==> src/rtl/uop_pkg.sv <==
`default_nettype none
// ---------------------------------------------------------------------------
// Module : uop_pkg
// Desc   : Shared micro-op widths, field positions and the NOP encoding.
// Rev    : 1.0
// ---------------------------------------------------------------------------
package uop_pkg;

    localparam int UOP_W     = 20;
    localparam int ENTRY_W   = UOP_W + 1;

    localparam int STORE_BIT = 13;
    localparam int DEST_MSB  = 11;
    localparam int DEST_LSB  = 8;
    localparam int SRC0_MSB  = 2;
    localparam int SRC0_LSB  = 0;
    localparam int SRC1_MSB  = 5;
    localparam int SRC1_LSB  = 3;

    // Dest 4'hF can never equal a zero-extended 3-bit source, so no false hazards.
    localparam logic [UOP_W-1:0] NOP_UOP = 20'h00F00;

    typedef struct packed {
        logic             last;
        logic [UOP_W-1:0] uop;
    } uop_entry_t;

endpackage
`default_nettype wire

==> src/rtl/uop_fifo.sv <==
`default_nettype none
// ---------------------------------------------------------------------------
// Module : uop_fifo
// Desc   : One micro-op stream: storage, pointers, head view and last-issued uop.
// Rev    : 1.0
// ---------------------------------------------------------------------------
module uop_fifo #(
    parameter int               DEPTH   = 4,
    parameter int               UOP_W   = 20,
    parameter logic [UOP_W-1:0] NOP_UOP = 20'h00F00
) (
    input  logic             clk,
    input  logic             rst_n,
    input  logic             flush,
    input  logic             push,
    input  logic [UOP_W-1:0] push_uop,
    input  logic             push_last,
    input  logic             pop_req,
    output logic             full,
    output logic             valid,
    output logic [UOP_W-1:0] uop_next,
    output logic             uop_is_last,
    output logic [UOP_W-1:0] uop_last,
    output logic             overflow_ev,
    output logic             underflow_ev
);
    import uop_pkg::*;

    localparam int             AW       = $clog2(DEPTH);
    localparam logic [AW:0]    FULL_CNT = (AW+1)'(DEPTH);

    logic [UOP_W:0]   mem_q [DEPTH];
    logic [UOP_W:0]   mem_d [DEPTH];
    logic [AW-1:0]    rd_ptr_q, rd_ptr_d;
    logic [AW-1:0]    wr_ptr_q, wr_ptr_d;
    logic [AW:0]      count_q, count_d;
    logic [UOP_W-1:0] uop_last_q, uop_last_d;
    logic [UOP_W:0]   head;
    logic             do_pop;
    logic             do_push;

    assign valid = (count_q != '0);
    assign full  = (count_q == FULL_CNT);
    assign head  = mem_q[rd_ptr_q];

    assign uop_next    = valid ? head[UOP_W-1:0] : NOP_UOP;
    assign uop_is_last = valid & head[UOP_W];
    assign uop_last    = uop_last_q;

    // A full queue still accepts a push when the same stream pops this cycle.
    assign do_pop  = pop_req & valid & ~flush;
    assign do_push = push & (~full | do_pop) & ~flush;

    assign overflow_ev  = push & ~flush & ~do_push;
    assign underflow_ev = pop_req & ~valid & ~flush;

    always_comb begin
        mem_d      = mem_q;
        rd_ptr_d   = rd_ptr_q;
        wr_ptr_d   = wr_ptr_q;
        count_d    = count_q;
        uop_last_d = uop_last_q;
        if (flush) begin
            rd_ptr_d   = '0;
            wr_ptr_d   = '0;
            count_d    = '0;
            uop_last_d = NOP_UOP;
        end else begin
            if (do_pop) begin
                rd_ptr_d   = rd_ptr_q + AW'(1);
                uop_last_d = head[UOP_W-1:0];
            end
            if (do_push) begin
                mem_d[wr_ptr_q] = {push_last, push_uop};
                wr_ptr_d        = wr_ptr_q + AW'(1);
            end
            case ({do_push, do_pop})
                2'b10:   count_d = count_q + (AW+1)'(1);
                2'b01:   count_d = count_q - (AW+1)'(1);
                default: count_d = count_q;
            endcase
        end
    end

    always_ff @(posedge clk or negedge rst_n) begin
        if (!rst_n) begin
            for (int i = 0; i < DEPTH; i++) begin
                mem_q[i] <= '0;
            end
            rd_ptr_q   <= '0;
            wr_ptr_q   <= '0;
            count_q    <= '0;
            uop_last_q <= NOP_UOP;
        end else begin
            mem_q      <= mem_d;
            rd_ptr_q   <= rd_ptr_d;
            wr_ptr_q   <= wr_ptr_d;
            count_q    <= count_d;
            uop_last_q <= uop_last_d;
        end
    end

endmodule
`default_nettype wire

==> src/rtl/uop_dual_queue.sv <==
`default_nettype none
// ---------------------------------------------------------------------------
// Module : uop_dual_queue
// Desc   : Two micro-op stream FIFOs feeding the dual-stream scheduler.
// Rev    : 1.0
// ---------------------------------------------------------------------------
module uop_dual_queue #(
    parameter int               DEPTH   = 4,
    parameter int               UOP_W   = uop_pkg::UOP_W,
    parameter logic [UOP_W-1:0] NOP_UOP = uop_pkg::NOP_UOP
) (
    input  logic             clk,
    input  logic             rst_n,
    input  logic             flush,
    input  logic             push_a,
    input  logic [UOP_W-1:0] push_uop_a,
    input  logic             push_last_a,
    output logic             full_a,
    input  logic             push_b,
    input  logic [UOP_W-1:0] push_uop_b,
    input  logic             push_last_b,
    output logic             full_b,
    input  logic             issue_en,
    input  logic             issue_sel,
    output logic [UOP_W-1:0] uop_next_a,
    output logic             uop_is_last_a,
    output logic             is_a_valid,
    output logic [UOP_W-1:0] uop_last_a,
    output logic [UOP_W-1:0] uop_next_b,
    output logic             uop_is_last_b,
    output logic             is_b_valid,
    output logic [UOP_W-1:0] uop_last_b,
    output logic             overflow,
    output logic             underflow
);
    import uop_pkg::*;

    logic pop_req_a, pop_req_b;
    logic ovf_a, ovf_b, udf_a, udf_b;
    logic overflow_q, overflow_d;
    logic underflow_q, underflow_d;

    // issue_sel is a one-hot choice, so at most one stream is ever asked to pop.
    assign pop_req_a = issue_en & ~issue_sel;
    assign pop_req_b = issue_en &  issue_sel;

    uop_fifo #(.DEPTH(DEPTH), .UOP_W(UOP_W), .NOP_UOP(NOP_UOP)) u_fifo_a (
        .clk          (clk),
        .rst_n        (rst_n),
        .flush        (flush),
        .push         (push_a),
        .push_uop     (push_uop_a),
        .push_last    (push_last_a),
        .pop_req      (pop_req_a),
        .full         (full_a),
        .valid        (is_a_valid),
        .uop_next     (uop_next_a),
        .uop_is_last  (uop_is_last_a),
        .uop_last     (uop_last_a),
        .overflow_ev  (ovf_a),
        .underflow_ev (udf_a)
    );

    uop_fifo #(.DEPTH(DEPTH), .UOP_W(UOP_W), .NOP_UOP(NOP_UOP)) u_fifo_b (
        .clk          (clk),
        .rst_n        (rst_n),
        .flush        (flush),
        .push         (push_b),
        .push_uop     (push_uop_b),
        .push_last    (push_last_b),
        .pop_req      (pop_req_b),
        .full         (full_b),
        .valid        (is_b_valid),
        .uop_next     (uop_next_b),
        .uop_is_last  (uop_is_last_b),
        .uop_last     (uop_last_b),
        .overflow_ev  (ovf_b),
        .underflow_ev (udf_b)
    );

    // Error flags are sticky until reset; flush deliberately leaves them alone.
    always_comb begin
        overflow_d  = overflow_q  | ovf_a | ovf_b;
        underflow_d = underflow_q | udf_a | udf_b;
    end

    always_ff @(posedge clk or negedge rst_n) begin
        if (!rst_n) begin
            overflow_q  <= 1'b0;
            underflow_q <= 1'b0;
        end else begin
            overflow_q  <= overflow_d;
            underflow_q <= underflow_d;
        end
    end

    assign overflow  = overflow_q;
    assign underflow = underflow_q;

endmodule
`default_nettype wire

==> config.mk <==
export PLATFORM = ihp-sg13g2
export DESIGN_NAME = uop_dual_queue
export DESIGN_NICKNAME = d
export VERILOG_FILES = /design/src/rtl/uop_pkg.sv /design/src/rtl/uop_fifo.sv /design/src/rtl/uop_dual_queue.sv
export SDC_FILE = /design/constraint.sdc
export NUM_CORES = 1
export LEC_CHECK = 0
export BUFFER_PORTS_ARGS = -buffer_cell sg13g2_buf_4
export CORE_MARGIN = 35
export CORE_UTILIZATION = 52
export DETAILED_ROUTE_END_ITERATION = 10
export GPL_TIMING_DRIVEN = 0
export PLACE_DENSITY_LB_ADDON = 0.3
export SYNTH_ARGS = -nofsm -noshare
export SYNTH_HDL_FRONTEND = slang
export SYNTH_HIERARCHICAL = 1
export SYNTH_SLANG_ARGS = --single-unit
==> constraint.sdc <==
create_clock -name clk -period 1.3 [get_ports clk]
set_clock_uncertainty 0.1 [all_clocks]
set_input_delay 0.26 -clock clk [delete_from_list [all_inputs] [get_ports clk]]
set_output_delay 0.26 -clock clk [all_outputs]
set_load 0.05 [all_outputs]
After elaboration in Yosys (flattened, before gate mapping)
Cells that the tools add are included.
{ "op_classes": {"addsub": 8, "order_cmp": 6, "n_reduce_logical": 12, "muxes": 30, "bitwise_logic": 38, "eq_ne": 6} }
{ "op_table": {"columns": ["op", "count"], "rows": [
  ["84-bit bitwise mux", 2],
  ["21-bit 2-to-1 mux", 6],
  ["20-bit 2-to-1 mux", 6],
  ["21-bit binary-select mux with 2-bit select", 2],
  ["21-bit demux with 2-bit select", 2],
  ["1-bit AND", 20],
  ["2-bit 2-to-1 mux", 8],
  ["3-bit greater-or-equal comparator (second input constant)", 4],
  ["2-bit NOT with 3-bit output", 4],
  ["3-bit one-hot mux with 2 select lines", 2],
  ["3-bit nonzero test", 4],
  ["2-bit by 1-bit adder with 2-bit output (second input constant)", 4],
  ["1-bit NOT", 8],
  ["2-bit nonzero test", 4],
  ["3-bit by 1-bit adder with 3-bit output (second input constant)", 2],
  ["3-bit equality test (second input constant)", 2],
  ["3-bit by 1-bit < comparator with 1-bit output (second input constant)", 2],
  ["3-bit 2-to-1 mux", 2],
  ["1-bit OR", 6],
  ["3-bit by 1-bit subtractor with 3-bit output (second input constant)", 2],
  ["2-bit by 1-bit equality test with 1-bit output (second input constant)", 2],
  ["2-bit equality test (second input constant)", 2],
  ["2-bit AND reduction", 2],
  ["1-bit logical AND", 2]
]} }
{ "word_totals": {"word_cells": 118, "ff_bits": 224, "out_inout_bits": 88} }

Depth between registers and ports, before layout
Gate-level depths: netlist (run 1).
{ "logic_depth": {"depth_word": 11, "depth_mapped": 10, "mapped_depth_nobuf": 6} }

Modules after synthesis
The synthesis (run 1) kept the hierarchy.
{ "by_module_without_submodules": {"columns": ["mod", "n_inst", "seq_area_each_um2", "area_per_inst_um2", "cells_per_inst"], "rows": [
  ["uop_fifo (u_fifo_b)", 1, 5437.8, 9505.6, 377],
  ["uop_fifo (u_fifo_a)", 1, 5437.8, 9400.4, 377],
  ["uop_dual_queue", 1, 98.0, 141.5, 6]
]} }

Worst setup path before layout (run 1)
OpenSTA, ideal clock, no wires.
{ "synth_path": {"kind": "register to output", "from": "register u_fifo_b.count_q[0]", "to": "output uop_next_b[12]", "setup_slack_ns": -0.110, "t_arrival_ns": 1.050, "path_buffers": 4, "path_stages_with_launch": 9, "required_ns": 0.940, "cell_sequence": "dfrbpq_1 -> buf_8 -> or2_1 -> buf_8 -> nor2_2 -> inv_4 -> buf_4 -> buf_2 -> and2_1"} }
{ "synth_via": {"elab_chain_cells": 2} }
{ "synth_lines": {"columns": ["element", "line", "source"], "rows": [
  ["start, declared", "uop_fifo.sv:36", "logic [AW:0] count_q, count_d;"],
  ["start signal, assigned", "uop_fifo.sv:98", "count_q <= count_d;"],
  ["3-bit nonzero test", "uop_fifo.sv:42", "assign valid = (count_q != '0);"],
  ["named net is_b_valid", "uop_dual_queue.sv:31", "output logic is_b_valid,"],
  ["20-bit 2-to-1 mux", "uop_fifo.sv:46", "assign uop_next = valid ? head[UOP_W-1:0] : NOP_UOP;"],
  ["end, declared", "uop_dual_queue.sv:29", "output logic [UOP_W-1:0] uop_next_b,"]
]} }
The timed path passes the listed nets, and every way through them passes these cells.

Worst setup path after layout (run 1)
{ "layout_path": {"from": "register u_fifo_b.count_q[0]", "to": "output uop_next_b[15]"} }
{ "layout_via": {"elab_chain_cells": 2} }
{ "layout_lines": {"columns": ["element", "line"], "rows": [
  ["3-bit nonzero test", "uop_fifo.sv:42"],
  ["20-bit 2-to-1 mux", "uop_fifo.sv:46"]
]} }
Every way passes these cells.

==> flow_summary.html, run 1 <==
<table>
<tr><th>Metric</th><th>Value</th></tr>
<tr><th colspan="2">Run status</th></tr>
<tr><td>Outcome</td><td>finished with violations</td></tr>
<tr><td>Violated checks</td><td>setup timing</td></tr>
<tr><th colspan="2">Timing</th></tr>
<tr><td>Highest clock rate</td><td>0.629 GHz</td></tr>
<tr><td>Hold Fails Final Rpt</td><td>0</td></tr>
<tr><td>Final setup viols</td><td>118</td></tr>
<tr><td>RSZ-0062 raised after global routing</td><td>yes</td></tr>
<tr><td>Max-fanout violation count</td><td>0</td></tr>
<tr><td>Slew @ Worst Pin</td><td>0.262 ns</td></tr>
<tr><td>Minimum period implied by the final worst setup slack</td><td>1.59 ns</td></tr>
<tr><td>Final Max Slew Viols</td><td>0</td></tr>
<tr><td>Final clock period utilization by the worst path</td><td>122%</td></tr>
<tr><td>Worst rel slew slack</td><td>89.6%</td></tr>
<tr><td>Crit path setup slack, layout</td><td>-0.291 ns</td></tr>
<tr><th colspan="2">Setup path</th></tr>
<tr><td>Critical path fanouts, max</td><td>7</td></tr>
<tr><td>Crit path capture type</td><td>primary output</td></tr>
<tr><td>Reg2Reg Capture Point</td><td>u_fifo_b/mem_q[74]$_DFFE_PN0P_</td></tr>
<tr><td>Crit path largest cell delay</td><td>0.18 ns</td></tr>
<tr><td>Depth of the most critical reg-to-reg path</td><td>11</td></tr>
<tr><td>Crit path top cell by count</td><td>buf_16</td></tr>
<tr><td>Launching point of the worst reg2reg path</td><td>u_fifo_b/count_q[0]$_DFFE_PN0P_</td></tr>
<tr><td>Critical Path Start Type</td><td>flip-flop</td></tr>
<tr><td>Category of the critical setup timing path</td><td>reg2out</td></tr>
<tr><td>R2R Setup Slk</td><td>-0.17 ns</td></tr>
<tr><td>Worst EP arrival</td><td>1.23 ns</td></tr>
<tr><td>Required @ worst endpoint</td><td>0.94 ns</td></tr>
<tr><td>Startpoint of the most critical setup path</td><td>u_fifo_b/count_q[0]$_DFFE_PN0P_</td></tr>
<tr><td>CP max-delay cell</td><td>dfrbpq_2</td></tr>
<tr><td>Critical-path cell list</td><td>or2_1 &gt; nor2_2 &gt; inv_4 &gt; buf_8 &gt; buf_16 &gt; buf_16 &gt; buf_16 &gt; and2_2 &gt; buf_8</td></tr>
<tr><th colspan="2">Hold path</th></tr>
<tr><td>Worst Hold Path EP</td><td>u_fifo_a/mem_q[8]$_DFFE_PN0P_</td></tr>
<tr><td>Number of cells on the worst hold path</td><td>2</td></tr>
<tr><td>Hold Crit Class</td><td>in2reg</td></tr>
<tr><td>Min-delay src</td><td>push_uop_a[8]</td></tr>
<tr><th colspan="2">Synthesis</th></tr>
<tr><td>List of most frequent post-synthesis cells</td><td>224 x dfrbpq_1, 167 x mux2_1, 54 x nand2_1, 51 x o21ai_1, 42 x mux4_1</td></tr>
<tr><td>Library cell with the highest instance count after synthesis</td><td>dfrbpq_1</td></tr>
<tr><td>Number of instances in the synthesized netlist</td><td>760</td></tr>
<tr><td>Most used DFF post-synth</td><td>dfrbpq_1</td></tr>
<tr><td>Count of distinct cell types in the synthesized netlist</td><td>36</td></tr>
<tr><td>Leading post-synthesis cells by cell area</td><td>dfrbpq_1 58%, mux2_1 16%, mux4_1 8.4%, o21ai_1 2.4%, buf_8 2.1%</td></tr>
<tr><td>Area share of the largest cell type after synthesis</td><td>57.6%</td></tr>
<tr><td>Library cell occupying the most area in the post-synthesis netlist</td><td>dfrbpq_1</td></tr>
<tr><td>Average footprint of a synthesized cell</td><td>25.1 um2</td></tr>
<tr><td>Part of the Yosys area used for sequential elements</td><td>57.6%</td></tr>
<tr><td>Flip-flop and latch count after synthesis</td><td>224</td></tr>
<tr><td>Mapped cell area</td><td>19000 um2</td></tr>
<tr><td>Net Count, Synth</td><td>809</td></tr>
<tr><td>Count of warnings emitted by yosys</td><td>5</td></tr>
<tr><th colspan="2">Drt</th></tr>
<tr><td>Total via count after detailed routing</td><td>7306</td></tr>
<tr><td>Total length of routed wires</td><td>43.1 mm</td></tr>
<tr><td>Initial DRT Pass Iterations</td><td>4</td></tr>
<tr><td>WL/cell</td><td>39.6 um</td></tr>
<tr><td>Drt via density</td><td>6.71</td></tr>
<tr><td>Count of unresolved DRC violations after routing</td><td>0</td></tr>
<tr><td>Antenna viol nets, final</td><td>0</td></tr>
<tr><td>DR iter-0 viols</td><td>450</td></tr>
<tr><th colspan="2">Floorplanning</th></tr>
<tr><td>Number of rows in the core area</td><td>49</td></tr>
<tr><td>Core footprint</td><td>35400 um2</td></tr>
<tr><td>Height of the die</td><td>261 um</td></tr>
<tr><td>Die outline width</td><td>261 um</td></tr>
<tr><td>Initial Util</td><td>53.8%</td></tr>
<tr><td>Floorplan die area</td><td>68300 um2</td></tr>
<tr><td>Top-level I/O count</td><td>137</td></tr>
<tr><td>Number of tap cells inserted</td><td>0</td></tr>
<tr><th colspan="2">Clocking</th></tr>
<tr><td>Cts-stage hold buffer count</td><td>0</td></tr>
<tr><td>TritonCTS clock tree</td><td>done</td></tr>
<tr><td>Clock buffers created by TritonCTS</td><td>33</td></tr>
<tr><td>Root Driver</td><td>buf_8</td></tr>
<tr><td>Maximum level of the CTS H-tree</td><td>2</td></tr>
<tr><td>Insertion delay to the later sink of the worst-skew pair</td><td>0.31 ns</td></tr>
<tr><td>Clock slew at the register clock pins of the worst setup and hold paths</td><td>0.03 ns</td></tr>
<tr><td>Clk sinks</td><td>224</td></tr>
<tr><td>Longest Clk Path Bufs</td><td>3</td></tr>
<tr><th colspan="2">Global routing</th></tr>
<tr><td>Antenna violations before repair</td><td>0</td></tr>
<tr><td>First-pass GRT wire length</td><td>61.9 mm</td></tr>
<tr><td>Overflow after GRT</td><td>0</td></tr>
<tr><td>Maximum number of pins on one net before global-route repair</td><td>9</td></tr>
<tr><td>GRT Resource Usage Total</td><td>7.96%</td></tr>
<tr><td>Via count of the first global-routing pass</td><td>7711</td></tr>
<tr><th colspan="2">Layout</th></tr>
<tr><td>Diodes inserted</td><td>0</td></tr>
<tr><td>Area used by multi-input combinational logic</td><td>7040 um2</td></tr>
<tr><td>Util after Layout</td><td>72.3%</td></tr>
<tr><td>Fillcell total</td><td>1290</td></tr>
<tr><td>Register Area</td><td>11000 um2</td></tr>
<tr><td>Cell area after layout</td><td>25600 um2</td></tr>
<tr><td>Layout overhead on the synthesized area</td><td>34.4%</td></tr>
<tr><td>Fin nets</td><td>1140</td></tr>
<tr><td>Fraction of final layout cells sized beyond drive strength 1</td><td>30.3%</td></tr>
<tr><td>Post-Layout Cell Count</td><td>1089</td></tr>
<tr><th colspan="2">Power and ir drop</th></tr>
<tr><td>Power Density</td><td>824 nW/um2</td></tr>
<tr><td>Worst supply voltage drop on vdd</td><td>0.00826 V</td></tr>
<tr><td>Leakage</td><td>914 nW</td></tr>
<tr><th colspan="2">Place</th></tr>
<tr><td>Number of port buffers</td><td>135</td></tr>
<tr><td>Detailed placer's ending HPWL</td><td>31.1 mm</td></tr>
<tr><td>Cell area after placement</td><td>21700 um2</td></tr>
<tr><td>GPL Wtd Cong</td><td>0.525</td></tr>
<tr><td>Cells after DPL</td><td>978</td></tr>
<tr><td>Place WS</td><td>-0.619 ns</td></tr>
<tr><th colspan="2">Job</th></tr>
<tr><td>Max-capacitance violation count</td><td>0</td></tr>
</table>
cells by family (layout without fill, tap and decap cells):
logic type,after synthesis,count (layout),share of synthesized area [%]
and+or+nand+nor,186,186,8.62
AOI/OAI and AO/OA,59,59,2.95
muxes,211,211,24.5
buffers and inverters,73,402,5.76
DFF,224,224,57.6
xor gates and xnor gates,7,7,0.533
through the flow:
step	hold slack, ns	TNS, ns	power [mW]
2_1_floorplan	0.167	0	14.0
3_3_place_gp	0.177	-188.87	15.0
3_5_place_dp	0.186	-121.59	15.1
4_1_cts	0.0369	-21.09	20.9
5_1_grt	0.0243	-24.09	21.6
6_report	0.0527	-15.11	21.1
layout by cell type, fill, tap and decap left out, drive strengths merged, types with 6 or more instances in the layout:
master / instances
nand3: 7
nor2b: 7
or2: 11
inv: 15
nor2: 16
dfrbpq: 224
o21ai: 51
mux4: 42
and2: 40
nand2b: 31
nand2: 57
mux2: 169
buf: 387
nand3b: 6
worst max-delay path by stage:
| stage | to | slack (ns) | depth (start not counted) |
|---|---|---|---|
| CTS | uop_next_b[17] | -0.35 | 10 |
| global placement | u_fifo_b/uop_last[3]$_DFFE_PN0P_ | -0.79 | 1 |
| finish | uop_next_b[15] | -0.29 | 9 |
| floorplan | u_fifo_b/mem_q[43]$_DFFE_PN0P_ | 0.005 | 8 |
| detailed placement | u_fifo_b/mem_q[48]$_DFFE_PN0P_ | -0.62 | 11 |
| global route | uop_next_b[15] | -0.38 | 9 |
flip-flops by register name, summed over array words and instances, names as in the netlist:
name and cells:
overflow 1, u_fifo_a/wr_ptr_q 2, u_fifo_b/count_q 3, u_fifo_b/rd_ptr_q 2, u_fifo_a/uop_last 20, u_fifo_b/uop_last 20, u_fifo_a/rd_ptr_q 2, u_fifo_b/mem_q 84
u_fifo_b/wr_ptr_q 2, u_fifo_a/mem_q 84, underflow 1, u_fifo_a/count_q 3
critical path, delay by kind of cell (launching register included):
family | cells | cell delay, ns
AND/OR/NAND/NOR | 3 | 0.31
buffers and inverters | 6 | 0.43
flip-flops | 1 | 0.18
metal layers:
metal	up-vias	global-route usage [%]	part of all wire, %	wire length (um)
Metal1	3575	-	-	-
Metal2	3585	20.1	55	23600
Metal3	144	12.5	43	18700
Metal4	2	0	2.0	842
Metal5	-	0	0.0070	3
layout make-up:
class                   instances  area share, %
repair buffers                305           19.3
flip-flops and latches        224           42.9
plain buffers                  49           4.53
clock buffers                  33           5.42
inverters                      15          0.354
multi-input cells             463           27.5
what timing repair did:
item                       in CTS  in global routing
pin swaps                      20                 25
gates resized for setup       207                 50
cloned                          0                  0
setup buffers                  75                 30
setup endpoints to repair     220                210
where the power goes:
| group | internal (mW) | total, mW | switching, mW |
|---|---|---|---|
| Sequential | 11.4 | 12.0 | 0.562 |
| Clock | 3.39 | 5.33 | 1.94 |
| Combinational | 2.21 | 3.78 | 1.56 |
Power figures use the tool's default switching activity.
==> inputs of run 2 (changes only) <==
- ABC_AREA: not set -> 1
==> flow_summary.html, run 2 <==
<table>
<tr><th>Metric</th><th>Value</th></tr>
<tr><th colspan="2">Global routing</th></tr>
<tr><td>First-pass GRT wire length</td><td>82.4 mm (+33%)</td></tr>
<tr><td>Overflow after GRT</td><td>0 (unchanged)</td></tr>
<tr><td>Maximum number of pins on one net before global-route repair</td><td>9 (unchanged)</td></tr>
<tr><td>Antenna violations before repair</td><td>0 (unchanged)</td></tr>
<tr><td>Via count of the first global-routing pass</td><td>10600 (+37%)</td></tr>
<tr><td>GRT Resource Usage Total</td><td>10.4% (+2.4 points)</td></tr>
<tr><th colspan="2">Clocking</th></tr>
<tr><td>Clock slew at the register clock pins of the worst setup and hold paths</td><td>0.03 ns (about the same)</td></tr>
<tr><td>Cts-stage hold buffer count</td><td>0 (unchanged)</td></tr>
<tr><td>TritonCTS clock tree</td><td>done</td></tr>
<tr><td>Insertion delay to the later sink of the worst-skew pair</td><td>0.31 ns (about the same)</td></tr>
<tr><td>Maximum level of the CTS H-tree</td><td>2 (unchanged)</td></tr>
<tr><td>Longest Clk Path Bufs</td><td>3 (unchanged)</td></tr>
<tr><td>Root Driver</td><td>buf_8</td></tr>
<tr><td>Clock buffers created by TritonCTS</td><td>33 (unchanged)</td></tr>
<tr><td>Clk sinks</td><td>224 (unchanged)</td></tr>
<tr><th colspan="2">Power and ir drop</th></tr>
<tr><td>Power Density</td><td>832 nW/um2 (+1.0%)</td></tr>
<tr><td>Worst supply voltage drop on vdd</td><td>0.0125 V (+52%)</td></tr>
<tr><td>Leakage</td><td>783 nW (-14%)</td></tr>
<tr><th colspan="2">Drt</th></tr>
<tr><td>Antenna viol nets, final</td><td>0 (unchanged)</td></tr>
<tr><td>Total via count after detailed routing</td><td>11800 (+62%)</td></tr>
<tr><td>Detail Route Metal3 WL</td><td>24.9 mm (+33%)</td></tr>
<tr><td>Routed length on Metal4</td><td>9.60 mm (+1000%)</td></tr>
<tr><td>Initial DRT Pass Iterations</td><td>5 (+1)</td></tr>
<tr><td>WL/cell</td><td>40.8 um (+3.1%)</td></tr>
<tr><td>DR iter-0 viols</td><td>1289 (+190%)</td></tr>
<tr><td>Total length of routed wires</td><td>68.3 mm (+58%)</td></tr>
<tr><td>Count of unresolved DRC violations after routing</td><td>0 (unchanged)</td></tr>
<tr><td>Drt via density</td><td>7.08 (+5.5%)</td></tr>
<tr><td>DRT Metal2 WL</td><td>33.6 mm (+43%)</td></tr>
<tr><th colspan="2">Timing</th></tr>
<tr><td>Final clock period utilization by the worst path</td><td>133% (+10 points)</td></tr>
<tr><td>Worst rel slew slack</td><td>88.1% (-1.5 points)</td></tr>
<tr><td>Max-fanout violation count</td><td>0 (unchanged)</td></tr>
<tr><td>Crit path setup slack, layout</td><td>-0.426 ns (-0.135 ns)</td></tr>
<tr><td>RSZ-0062 raised after global routing</td><td>yes</td></tr>
<tr><td>Hold Fails Final Rpt</td><td>0 (unchanged)</td></tr>
<tr><td>Slew @ Worst Pin</td><td>0.299 ns (+0.0371 ns)</td></tr>
<tr><td>Highest clock rate</td><td>0.580 GHz (-7.8%)</td></tr>
<tr><td>Final setup viols</td><td>216 (+83%)</td></tr>
<tr><td>Minimum period implied by the final worst setup slack</td><td>1.73 ns (+0.135 ns)</td></tr>
<tr><td>Final Max Slew Viols</td><td>0 (unchanged)</td></tr>
<tr><td>Final TNS setup</td><td>-31.01 ns (-15.90 ns)</td></tr>
<tr><th colspan="2">Setup path</th></tr>
<tr><td>Required @ worst endpoint</td><td>0.94 ns (about the same)</td></tr>
<tr><td>Depth of the most critical reg-to-reg path</td><td>14 (+3)</td></tr>
<tr><td>Crit path capture type</td><td>primary output</td></tr>
<tr><td>Worst EP arrival</td><td>1.37 ns (+0.14 ns)</td></tr>
<tr><td>Critical path fanouts, max</td><td>7 (unchanged)</td></tr>
<tr><td>Critical Path Start Type</td><td>flip-flop</td></tr>
<tr><td>Category of the critical setup timing path</td><td>reg2out</td></tr>
<tr><th colspan="2">Floorplanning</th></tr>
<tr><td>Initial Util</td><td>53.0% (-0.79 points)</td></tr>
<tr><td>Height of the die</td><td>263 um (+0.48%)</td></tr>
<tr><td>Number of rows in the core area</td><td>50 (+2.0%)</td></tr>
<tr><td>Top-level I/O count</td><td>137 (unchanged)</td></tr>
<tr><td>Die outline width</td><td>263 um (+0.48%)</td></tr>
<tr><td>Floorplan die area</td><td>69000 um2 (+0.95%)</td></tr>
<tr><td>Core footprint</td><td>36400 um2 (+2.8%)</td></tr>
<tr><td>Number of tap cells inserted</td><td>0 (unchanged)</td></tr>
<tr><th colspan="2">Run status</th></tr>
<tr><td>Outcome</td><td>finished with violations</td></tr>
<tr><td>Violated checks</td><td>setup timing</td></tr>
<tr><th colspan="2">Place</th></tr>
<tr><td>Detailed placer's ending HPWL</td><td>38.1 mm (+22%)</td></tr>
<tr><td>Number of port buffers</td><td>136 (+0.74%)</td></tr>
<tr><td>GPL Wtd Cong</td><td>0.511 (-2.7%)</td></tr>
<tr><th colspan="2">Synthesis</th></tr>
<tr><td>Flip-flop and latch count after synthesis</td><td>224 (unchanged)</td></tr>
<tr><td>List of most frequent post-synthesis cells</td><td>261 x o21ai_1, 244 x nand2_1, 224 x dfrbpq_1, 148 x inv_1, 119 x a21oi_1</td></tr>
<tr><td>Most used DFF post-synth</td><td>dfrbpq_1</td></tr>
<tr><td>Library cell with the highest instance count after synthesis</td><td>o21ai_1</td></tr>
<tr><td>Average footprint of a synthesized cell</td><td>15.8 um2 (-37%)</td></tr>
<tr><td>Area share of the largest cell type after synthesis</td><td>56.9% (-0.74 points)</td></tr>
<tr><td>Count of distinct cell types in the synthesized netlist</td><td>22 (-39%)</td></tr>
<tr><td>Library cell occupying the most area in the post-synthesis netlist</td><td>dfrbpq_1</td></tr>
<tr><td>Leading post-synthesis cells by cell area</td><td>dfrbpq_1 57%, o21ai_1 12%, nand2_1 9.2%, a21oi_1 5.6%, inv_1 4.2%</td></tr>
<tr><td>Number of instances in the synthesized netlist</td><td>1219 (+60%)</td></tr>
<tr><td>Part of the Yosys area used for sequential elements</td><td>56.9% (-0.74 points)</td></tr>
<tr><td>Net Count, Synth</td><td>1268 (+57%)</td></tr>
<tr><td>Mapped cell area</td><td>19300 um2 (+1.3%)</td></tr>
<tr><td>Count of warnings emitted by yosys</td><td>5 (unchanged)</td></tr>
<tr><th colspan="2">Layout</th></tr>
<tr><td>Diodes inserted</td><td>0 (unchanged)</td></tr>
<tr><td>Fin nets</td><td>1724 (+51%)</td></tr>
<tr><td>Largest regs</td><td>u_fifo_a/mem_q x84, u_fifo_b/mem_q x84</td></tr>
<tr><td>Fraction of final layout cells sized beyond drive strength 1</td><td>41.6% (+11 points)</td></tr>
<tr><td>Util after Layout</td><td>83.5% (+11 points)</td></tr>
<tr><td>Layout overhead on the synthesized area</td><td>57.5%</td></tr>
<tr><td>Most frequent standard cell in the layout excluding fill and tap cells</td><td>o21ai_1</td></tr>
<tr><td>Commonest non-fill, non-tap cells in the layout</td><td>261 x o21ai_1, 215 x dfrbpq_1, 169 x nand2_2, 156 x buf_1, 141 x inv_1</td></tr>
<tr><th colspan="2">Job</th></tr>
<tr><td>Max-capacitance violation count</td><td>0 (unchanged)</td></tr>
<tr><th colspan="2">Hold path</th></tr>
<tr><td>Hold Crit Class</td><td>in2reg</td></tr>
<tr><td>Number of cells on the worst hold path</td><td>3 (+1)</td></tr>
</table>
## run 2: cells by family after synthesis
family	share of synthesized area, %
AOI/OAI and AO/OA	18.7
and+or+nand+nor	14.7
buffers and inverters	9.71
DFF	56.9
## run 2: critical path, cell delays in order, from the launching register on
cell	delay (ns)
dfrbpq_2	0.24
inv_4	0.06
buf_16	0.09
buf_16	0.08
buf_16	0.07
buf_1	0.07
o21ai_1	0.13
a21oi_2	0.10
nor2_2	0.09
buf_8	0.11
## run 2: final timing paths
check | to | slack (ns) | startpoint
worst max register to register | u_fifo_b/uop_last[6]$_DFFE_PN0P_ | -0.40 | u_fifo_b/rd_ptr_q[1]$_DFFE_PN0P_
worst max-delay path | uop_next_b[3] | -0.43 | u_fifo_b/rd_ptr_q[0]$_DFFE_PN0P_
max in group asynchronous | u_fifo_b/mem_q[6]$_DFFE_PN0P_ | -0.01 | rst_n
worst min register to register | u_fifo_a/uop_last[3]$_DFFE_PN0P_ | 0.19 | u_fifo_a/uop_last[3]$_DFFE_PN0P_
min in group asynchronous | u_fifo_b/uop_last[6]$_DFFE_PN0P_ | 0.41 | rst_n
worst min-delay path | u_fifo_b/mem_q[10]$_DFFE_PN0P_ | 0.02 | push_uop_b[10]
## run 2: layout make-up
| cell class | count | area [um2] |
|---|---|---|
| flip-flops and latches | 224 | 11000 |
| multi-input cells | 760 | 7510 |
| repair buffers | 428 | 7460 |
| fillers | 1051 | 5990 |
| plain buffers | 71 | 2090 |
| clock buffers | 33 | 1390 |
| inverters | 157 | 956 |
## run 2: metal layers
layer   share of wire [%]  vias up  GRT usage (%)
Metal5               0.24        -              0
Metal3                 37     1070           14.7
Metal4                 14       25           1.09
Metal1                  -     5037              -
Metal2                 49     5709           27.3
## run 2: power breakdown
part           total (mW)  internal, mW  switching [mW]
Clock                5.47          3.40            2.07
Combinational        7.39          3.39            4.00
Sequential           12.4          11.6           0.798
## run 2: per-stage QoR
| stage | area, um2 | std cells | setup WS [ns] | total power [mW] | hold WS (ns) |
|---|---|---|---|---|---|
| 6_report | 30400 | 1673 | -0.426 | 25.3 | 0.0202 |
| 5_1_grt | 30400 | 1673 | -0.510 | 25.9 | 0.00261 |
| 4_1_cts | 27000 | 1624 | -0.338 | 23.7 | 0.00296 |
| 3_5_place_dp | 22200 | 1463 | -0.782 | 16.7 | 0.179 |
| 3_3_place_gp | 21400 | 1355 | -0.784 | 16.5 | 0.177 |
| 2_1_floorplan | 19400 | 1219 | -0.0910 | 14.9 | 0.165 |
## run 2: repair_timing
action | CTS | global route
pin swaps | 68 | 76
resized for setup | 396 | 370
setup buffers | 157 | 113
endpoints found under the setup margin | 239 | 248
==> inputs of run 3 (changes only) <==
- SYNTH_HIERARCHICAL: 1 -> not set
==> flow_summary.html, run 3 <==
<table>
<tr><th>Metric</th><th>Value</th></tr>
<tr><th colspan="2">Synthesis</th></tr>
<tr><td>Part of the Yosys area used for sequential elements</td><td>57.8% (+0.97 points)</td></tr>
<tr><td>Library cell with the highest instance count after synthesis</td><td>o21ai_1</td></tr>
<tr><td>Average footprint of a synthesized cell</td><td>16.0 um2 (+1.3%)</td></tr>
<tr><td>Count of distinct cell types in the synthesized netlist</td><td>26 (+18%)</td></tr>
<tr><td>Library cell occupying the most area in the post-synthesis netlist</td><td>dfrbpq_1</td></tr>
<tr><td>Most used DFF post-synth</td><td>dfrbpq_1</td></tr>
<tr><td>Flip-flop and latch count after synthesis</td><td>224 (unchanged)</td></tr>
<tr><td>Net Count, Synth</td><td>1232 (-2.8%)</td></tr>
<tr><td>Area share of the largest cell type after synthesis</td><td>57.8% (+0.97 points)</td></tr>
<tr><td>List of most frequent post-synthesis cells</td><td>237 x o21ai_1, 231 x nand2_1, 224 x dfrbpq_1, 131 x a21oi_1, 113 x inv_1</td></tr>
<tr><td>Count of warnings emitted by yosys</td><td>1 (-4)</td></tr>
<tr><td>Leading post-synthesis cells by cell area</td><td>dfrbpq_1 58%, o21ai_1 11%, nand2_1 8.8%, a21oi_1 6.3%, inv_1 3.2%</td></tr>
<tr><td>Number of instances in the synthesized netlist</td><td>1183 (-3.0%)</td></tr>
<tr><td>Mapped cell area</td><td>19000 um2 (-1.7%)</td></tr>
<tr><th colspan="2">Timing</th></tr>
<tr><td>Hold Fails Final Rpt</td><td>0 (unchanged)</td></tr>
<tr><td>RSZ-0062 raised after global routing</td><td>yes</td></tr>
<tr><td>Worst rel slew slack</td><td>87.1% (-1.0 points)</td></tr>
<tr><td>Crit path setup slack, layout</td><td>-0.412 ns (+0.0135 ns)</td></tr>
<tr><td>Max-fanout violation count</td><td>0 (unchanged)</td></tr>
<tr><td>Highest clock rate</td><td>0.584 GHz (+0.79%)</td></tr>
<tr><td>Slew @ Worst Pin</td><td>0.324 ns (+0.0252 ns)</td></tr>
<tr><td>Final setup viols</td><td>151 (-30%)</td></tr>
<tr><td>Final clock period utilization by the worst path</td><td>132% (-1.0 points)</td></tr>
<tr><td>Final Max Slew Viols</td><td>0 (unchanged)</td></tr>
<tr><td>Minimum period implied by the final worst setup slack</td><td>1.71 ns (-0.0135 ns)</td></tr>
<tr><th colspan="2">Setup path</th></tr>
<tr><td>Category of the critical setup timing path</td><td>reg2reg</td></tr>
<tr><td>Crit path largest cell delay</td><td>0.25 ns (about the same)</td></tr>
<tr><td>CP max-delay cell</td><td>dfrbpq_2</td></tr>
<tr><td>Family with the most delay on the worst path</td><td>buffers and inverters</td></tr>
<tr><td>Critical Path Start Type</td><td>flip-flop</td></tr>
<tr><td>Required @ worst endpoint</td><td>1.36 ns (+0.42 ns)</td></tr>
<tr><td>Worst path bufs/invs</td><td>10 (+4)</td></tr>
<tr><td>Critical path fanouts, max</td><td>8 (+1)</td></tr>
<tr><td>Crit path top cell by count</td><td>buf_1</td></tr>
<tr><td>Crit path capture type</td><td>flip-flop</td></tr>
<tr><td>Critical-path cell list</td><td>buf_2 &gt; buf_4 &gt; a21o_1 &gt; a21oi_2 &gt; a21o_1 &gt; buf_1 &gt; buf_1 &gt; buf_1 &gt; buf_1 &gt; buf_1 &gt; buf_1 &gt; buf_1 &gt; buf_1 &gt; o21ai_1</td></tr>
<tr><td>Worst EP arrival</td><td>1.78 ns (+0.41 ns)</td></tr>
<tr><th colspan="2">Global routing</th></tr>
<tr><td>Maximum number of pins on one net before global-route repair</td><td>11 (+2)</td></tr>
<tr><td>Antenna violations before repair</td><td>0 (unchanged)</td></tr>
<tr><td>Overflow after GRT</td><td>0 (unchanged)</td></tr>
<tr><td>GRT Resource Usage Total</td><td>10.5% (+0.13 points)</td></tr>
<tr><td>Via count of the first global-routing pass</td><td>10500 (-0.25%)</td></tr>
<tr><td>First-pass GRT wire length</td><td>83.4 mm (+1.1%)</td></tr>
<tr><th colspan="2">Layout</th></tr>
<tr><td>Fin nets</td><td>1697 (-1.6%)</td></tr>
<tr><td>Fraction of final layout cells sized beyond drive strength 1</td><td>36.6% (-5.0 points)</td></tr>
<tr><td>Commonest non-fill, non-tap cells in the layout</td><td>237 x o21ai_1, 214 x dfrbpq_1, 183 x buf_1, 126 x buf_8, 126 x nand2_1</td></tr>
<tr><td>Fillcell total</td><td>1062 (+1.0%)</td></tr>
<tr><td>Util after Layout</td><td>83.6% (about the same)</td></tr>
<tr><td>Largest regs</td><td>u_fifo_a.mem_q x84, u_fifo_b.mem_q x84</td></tr>
<tr><td>Most frequent standard cell in the layout excluding fill and tap cells</td><td>o21ai_1</td></tr>
<tr><td>Diodes inserted</td><td>0 (unchanged)</td></tr>
<tr><td>Layout overhead on the synthesized area</td><td>55.5%</td></tr>
<tr><th colspan="2">Hold path</th></tr>
<tr><td>Hold Crit Class</td><td>in2reg</td></tr>
<tr><th colspan="2">Floorplanning</th></tr>
<tr><td>Floorplan die area</td><td>68100 um2 (-1.2%)</td></tr>
<tr><td>Height of the die</td><td>261 um (-0.62%)</td></tr>
<tr><td>Number of rows in the core area</td><td>49 (-2.0%)</td></tr>
<tr><td>Core footprint</td><td>35300 um2 (-3.0%)</td></tr>
<tr><td>Number of tap cells inserted</td><td>0 (unchanged)</td></tr>
<tr><td>Top-level I/O count</td><td>137 (unchanged)</td></tr>
<tr><td>Initial Util</td><td>53.8% (+0.71 points)</td></tr>
<tr><td>Die outline width</td><td>261 um (-0.62%)</td></tr>
<tr><th colspan="2">Clocking</th></tr>
<tr><td>Root Driver</td><td>buf_8</td></tr>
<tr><td>Maximum level of the CTS H-tree</td><td>2 (unchanged)</td></tr>
<tr><td>Clock buffers created by TritonCTS</td><td>33 (unchanged)</td></tr>
<tr><td>Longest Clk Path Bufs</td><td>3 (unchanged)</td></tr>
<tr><td>Insertion delay to the later sink of the worst-skew pair</td><td>0.31 ns (about the same)</td></tr>
<tr><td>Clock slew at the register clock pins of the worst setup and hold paths</td><td>0.03 ns (about the same)</td></tr>
<tr><td>TritonCTS clock tree</td><td>done</td></tr>
<tr><td>Clk sinks</td><td>224 (unchanged)</td></tr>
<tr><td>Cts-stage hold buffer count</td><td>0 (unchanged)</td></tr>
<tr><th colspan="2">Place</th></tr>
<tr><td>Number of port buffers</td><td>136 (unchanged)</td></tr>
<tr><td>Detailed placer's ending HPWL</td><td>36.8 mm (-3.5%)</td></tr>
<tr><td>GPL Wtd Cong</td><td>0.540 (+5.6%)</td></tr>
<tr><th colspan="2">Drt</th></tr>
<tr><td>Antenna viol nets, final</td><td>0 (unchanged)</td></tr>
<tr><td>Drt via density</td><td>7.17 (+1.4%)</td></tr>
<tr><td>DR iter-0 viols</td><td>1233 (-4.3%)</td></tr>
<tr><td>Count of unresolved DRC violations after routing</td><td>0 (unchanged)</td></tr>
<tr><td>Initial DRT Pass Iterations</td><td>7 (+2)</td></tr>
<tr><td>Total via count after detailed routing</td><td>11800 (-0.27%)</td></tr>
<tr><td>Total length of routed wires</td><td>66.0 mm (-3.3%)</td></tr>
<tr><td>WL/cell</td><td>40.1 um (-1.8%)</td></tr>
<tr><th colspan="2">Power and ir drop</th></tr>
<tr><td>Overall Power</td><td>26.4 mW (+4.4%)</td></tr>
<tr><td>Leakage</td><td>737 nW (-5.9%)</td></tr>
<tr><td>Worst supply voltage drop on vdd</td><td>0.0228 V (+82%)</td></tr>
<tr><td>Power Density</td><td>895 nW/um2 (+7.5%)</td></tr>
<tr><th colspan="2">Run status</th></tr>
<tr><td>Violated checks</td><td>setup timing</td></tr>
<tr><td>Outcome</td><td>finished with violations</td></tr>
<tr><th colspan="2">Job</th></tr>
<tr><td>Max-capacitance violation count</td><td>0 (unchanged)</td></tr>
</table>
[run 3: changes by cell type in the layout (fill, tap and decap cells not counted), sizes merged, moves of 13 or more]
| cell | change |
|---|---|
| o21ai | -24 |
| inv | -39 |
| a21oi | +13 |
| nand2 | -27 |
| a21o | +28 |
| buf | +14 |
[run 3: repair_timing]
action / in CTS / in global routing
setup buffers: 176 / 80
pin swaps: 83 / 58
gates cloned: 0 / 0
gates resized for setup: 414 / 275
hold endpoints to repair: 0 / 0
endpoints found under the setup margin: 251 / 264
[run 3: worst paths after layout]
check	endpoint	cells after the start	startpoint	slack, ns
worst max-delay path	u_fifo_b.uop_last[6]$_DFFE_PN0P_	14	u_fifo_b.rd_ptr_q[1]$_DFFE_PN0P_	-0.41
worst min-delay path	u_fifo_a.mem_q[4]$_DFFE_PN0P_	3	push_uop_a[4]	0.08
worst max register to register	u_fifo_b.uop_last[6]$_DFFE_PN0P_	14	u_fifo_b.rd_ptr_q[1]$_DFFE_PN0P_	-0.41
max in group asynchronous	u_fifo_a.uop_last[7]$_DFFE_PN0P_	7	rst_n	0.07
min in group asynchronous	u_fifo_b.mem_q[8]$_DFFE_PN0P_	3	rst_n	0.42
worst min register to register	u_fifo_b.uop_last[3]$_DFFE_PN0P_	2	u_fifo_b.uop_last[3]$_DFFE_PN0P_	0.19
[run 3: final cells by class]
| cell class | instances | area, um2 | area share (%) |
|---|---|---|---|
| buffer | 72 | 1880 | 6.38 |
| clock buffer | 33 | 1390 | 4.71 |
| inverter | 118 | 726 | 2.46 |
| multi-input combinational | 758 | 7370 | 25.0 |
| sequential | 224 | 11000 | 37.3 |
| timing repair buffer | 441 | 7140 | 24.2 |
[run 3: cells by family after synthesis]
family,count (synthesis),share of synthesized area [%]
compound gates,411,20.5
simple gates,347,14.0
flops,224,57.8
buf+inv,201,7.65
[run 3: report_power, final]
group / switching, mW / internal, mW
Clock: 2.06 / 3.40
Combinational: 4.56 / 4.01
Sequential: 0.800 / 11.6
[run 3: routing by layer]
metal | GRT usage [%] | wire length [um] | vias to the layer above
Metal5 | 0 | 85 | -
Metal2 | 28.2 | 33100 | 5686
Metal4 | 1.37 | 9580 | 17
Metal1 | - | - | 5004
Metal3 | 14.2 | 23300 | 1102
[run 3: per-stage QoR]
stage,setup slack [ns],hold WS [ns],std cells,area [um2],setup TNS (ns)
3_5_place_dp,-0.605,0.179,1428,21800,-102.20
2_1_floorplan,-0.0649,0.165,1183,19100,-0.943
3_3_place_gp,-0.810,0.177,1319,21000,-188.98
6_report,-0.412,0.0804,1646,29500,-19.27
4_1_cts,-0.323,0.0667,1626,27200,-13.89
5_1_grt,-0.456,0.0693,1646,29500,-31.80
[run 3: worst register-to-register path, stage by stage, from the launching register on]
cell	delay [ns]
dfrbpq_2	0.25
buf_2	0.14
buf_4	0.13
a21o_1	0.11
a21oi_2	0.04
a21o_1	0.14
buf_1	0.08
buf_1	0.07
buf_1	0.08
buf_1	0.07
buf_1	0.08
buf_1	0.07
buf_1	0.06
buf_1	0.07
o21ai_1	0.10
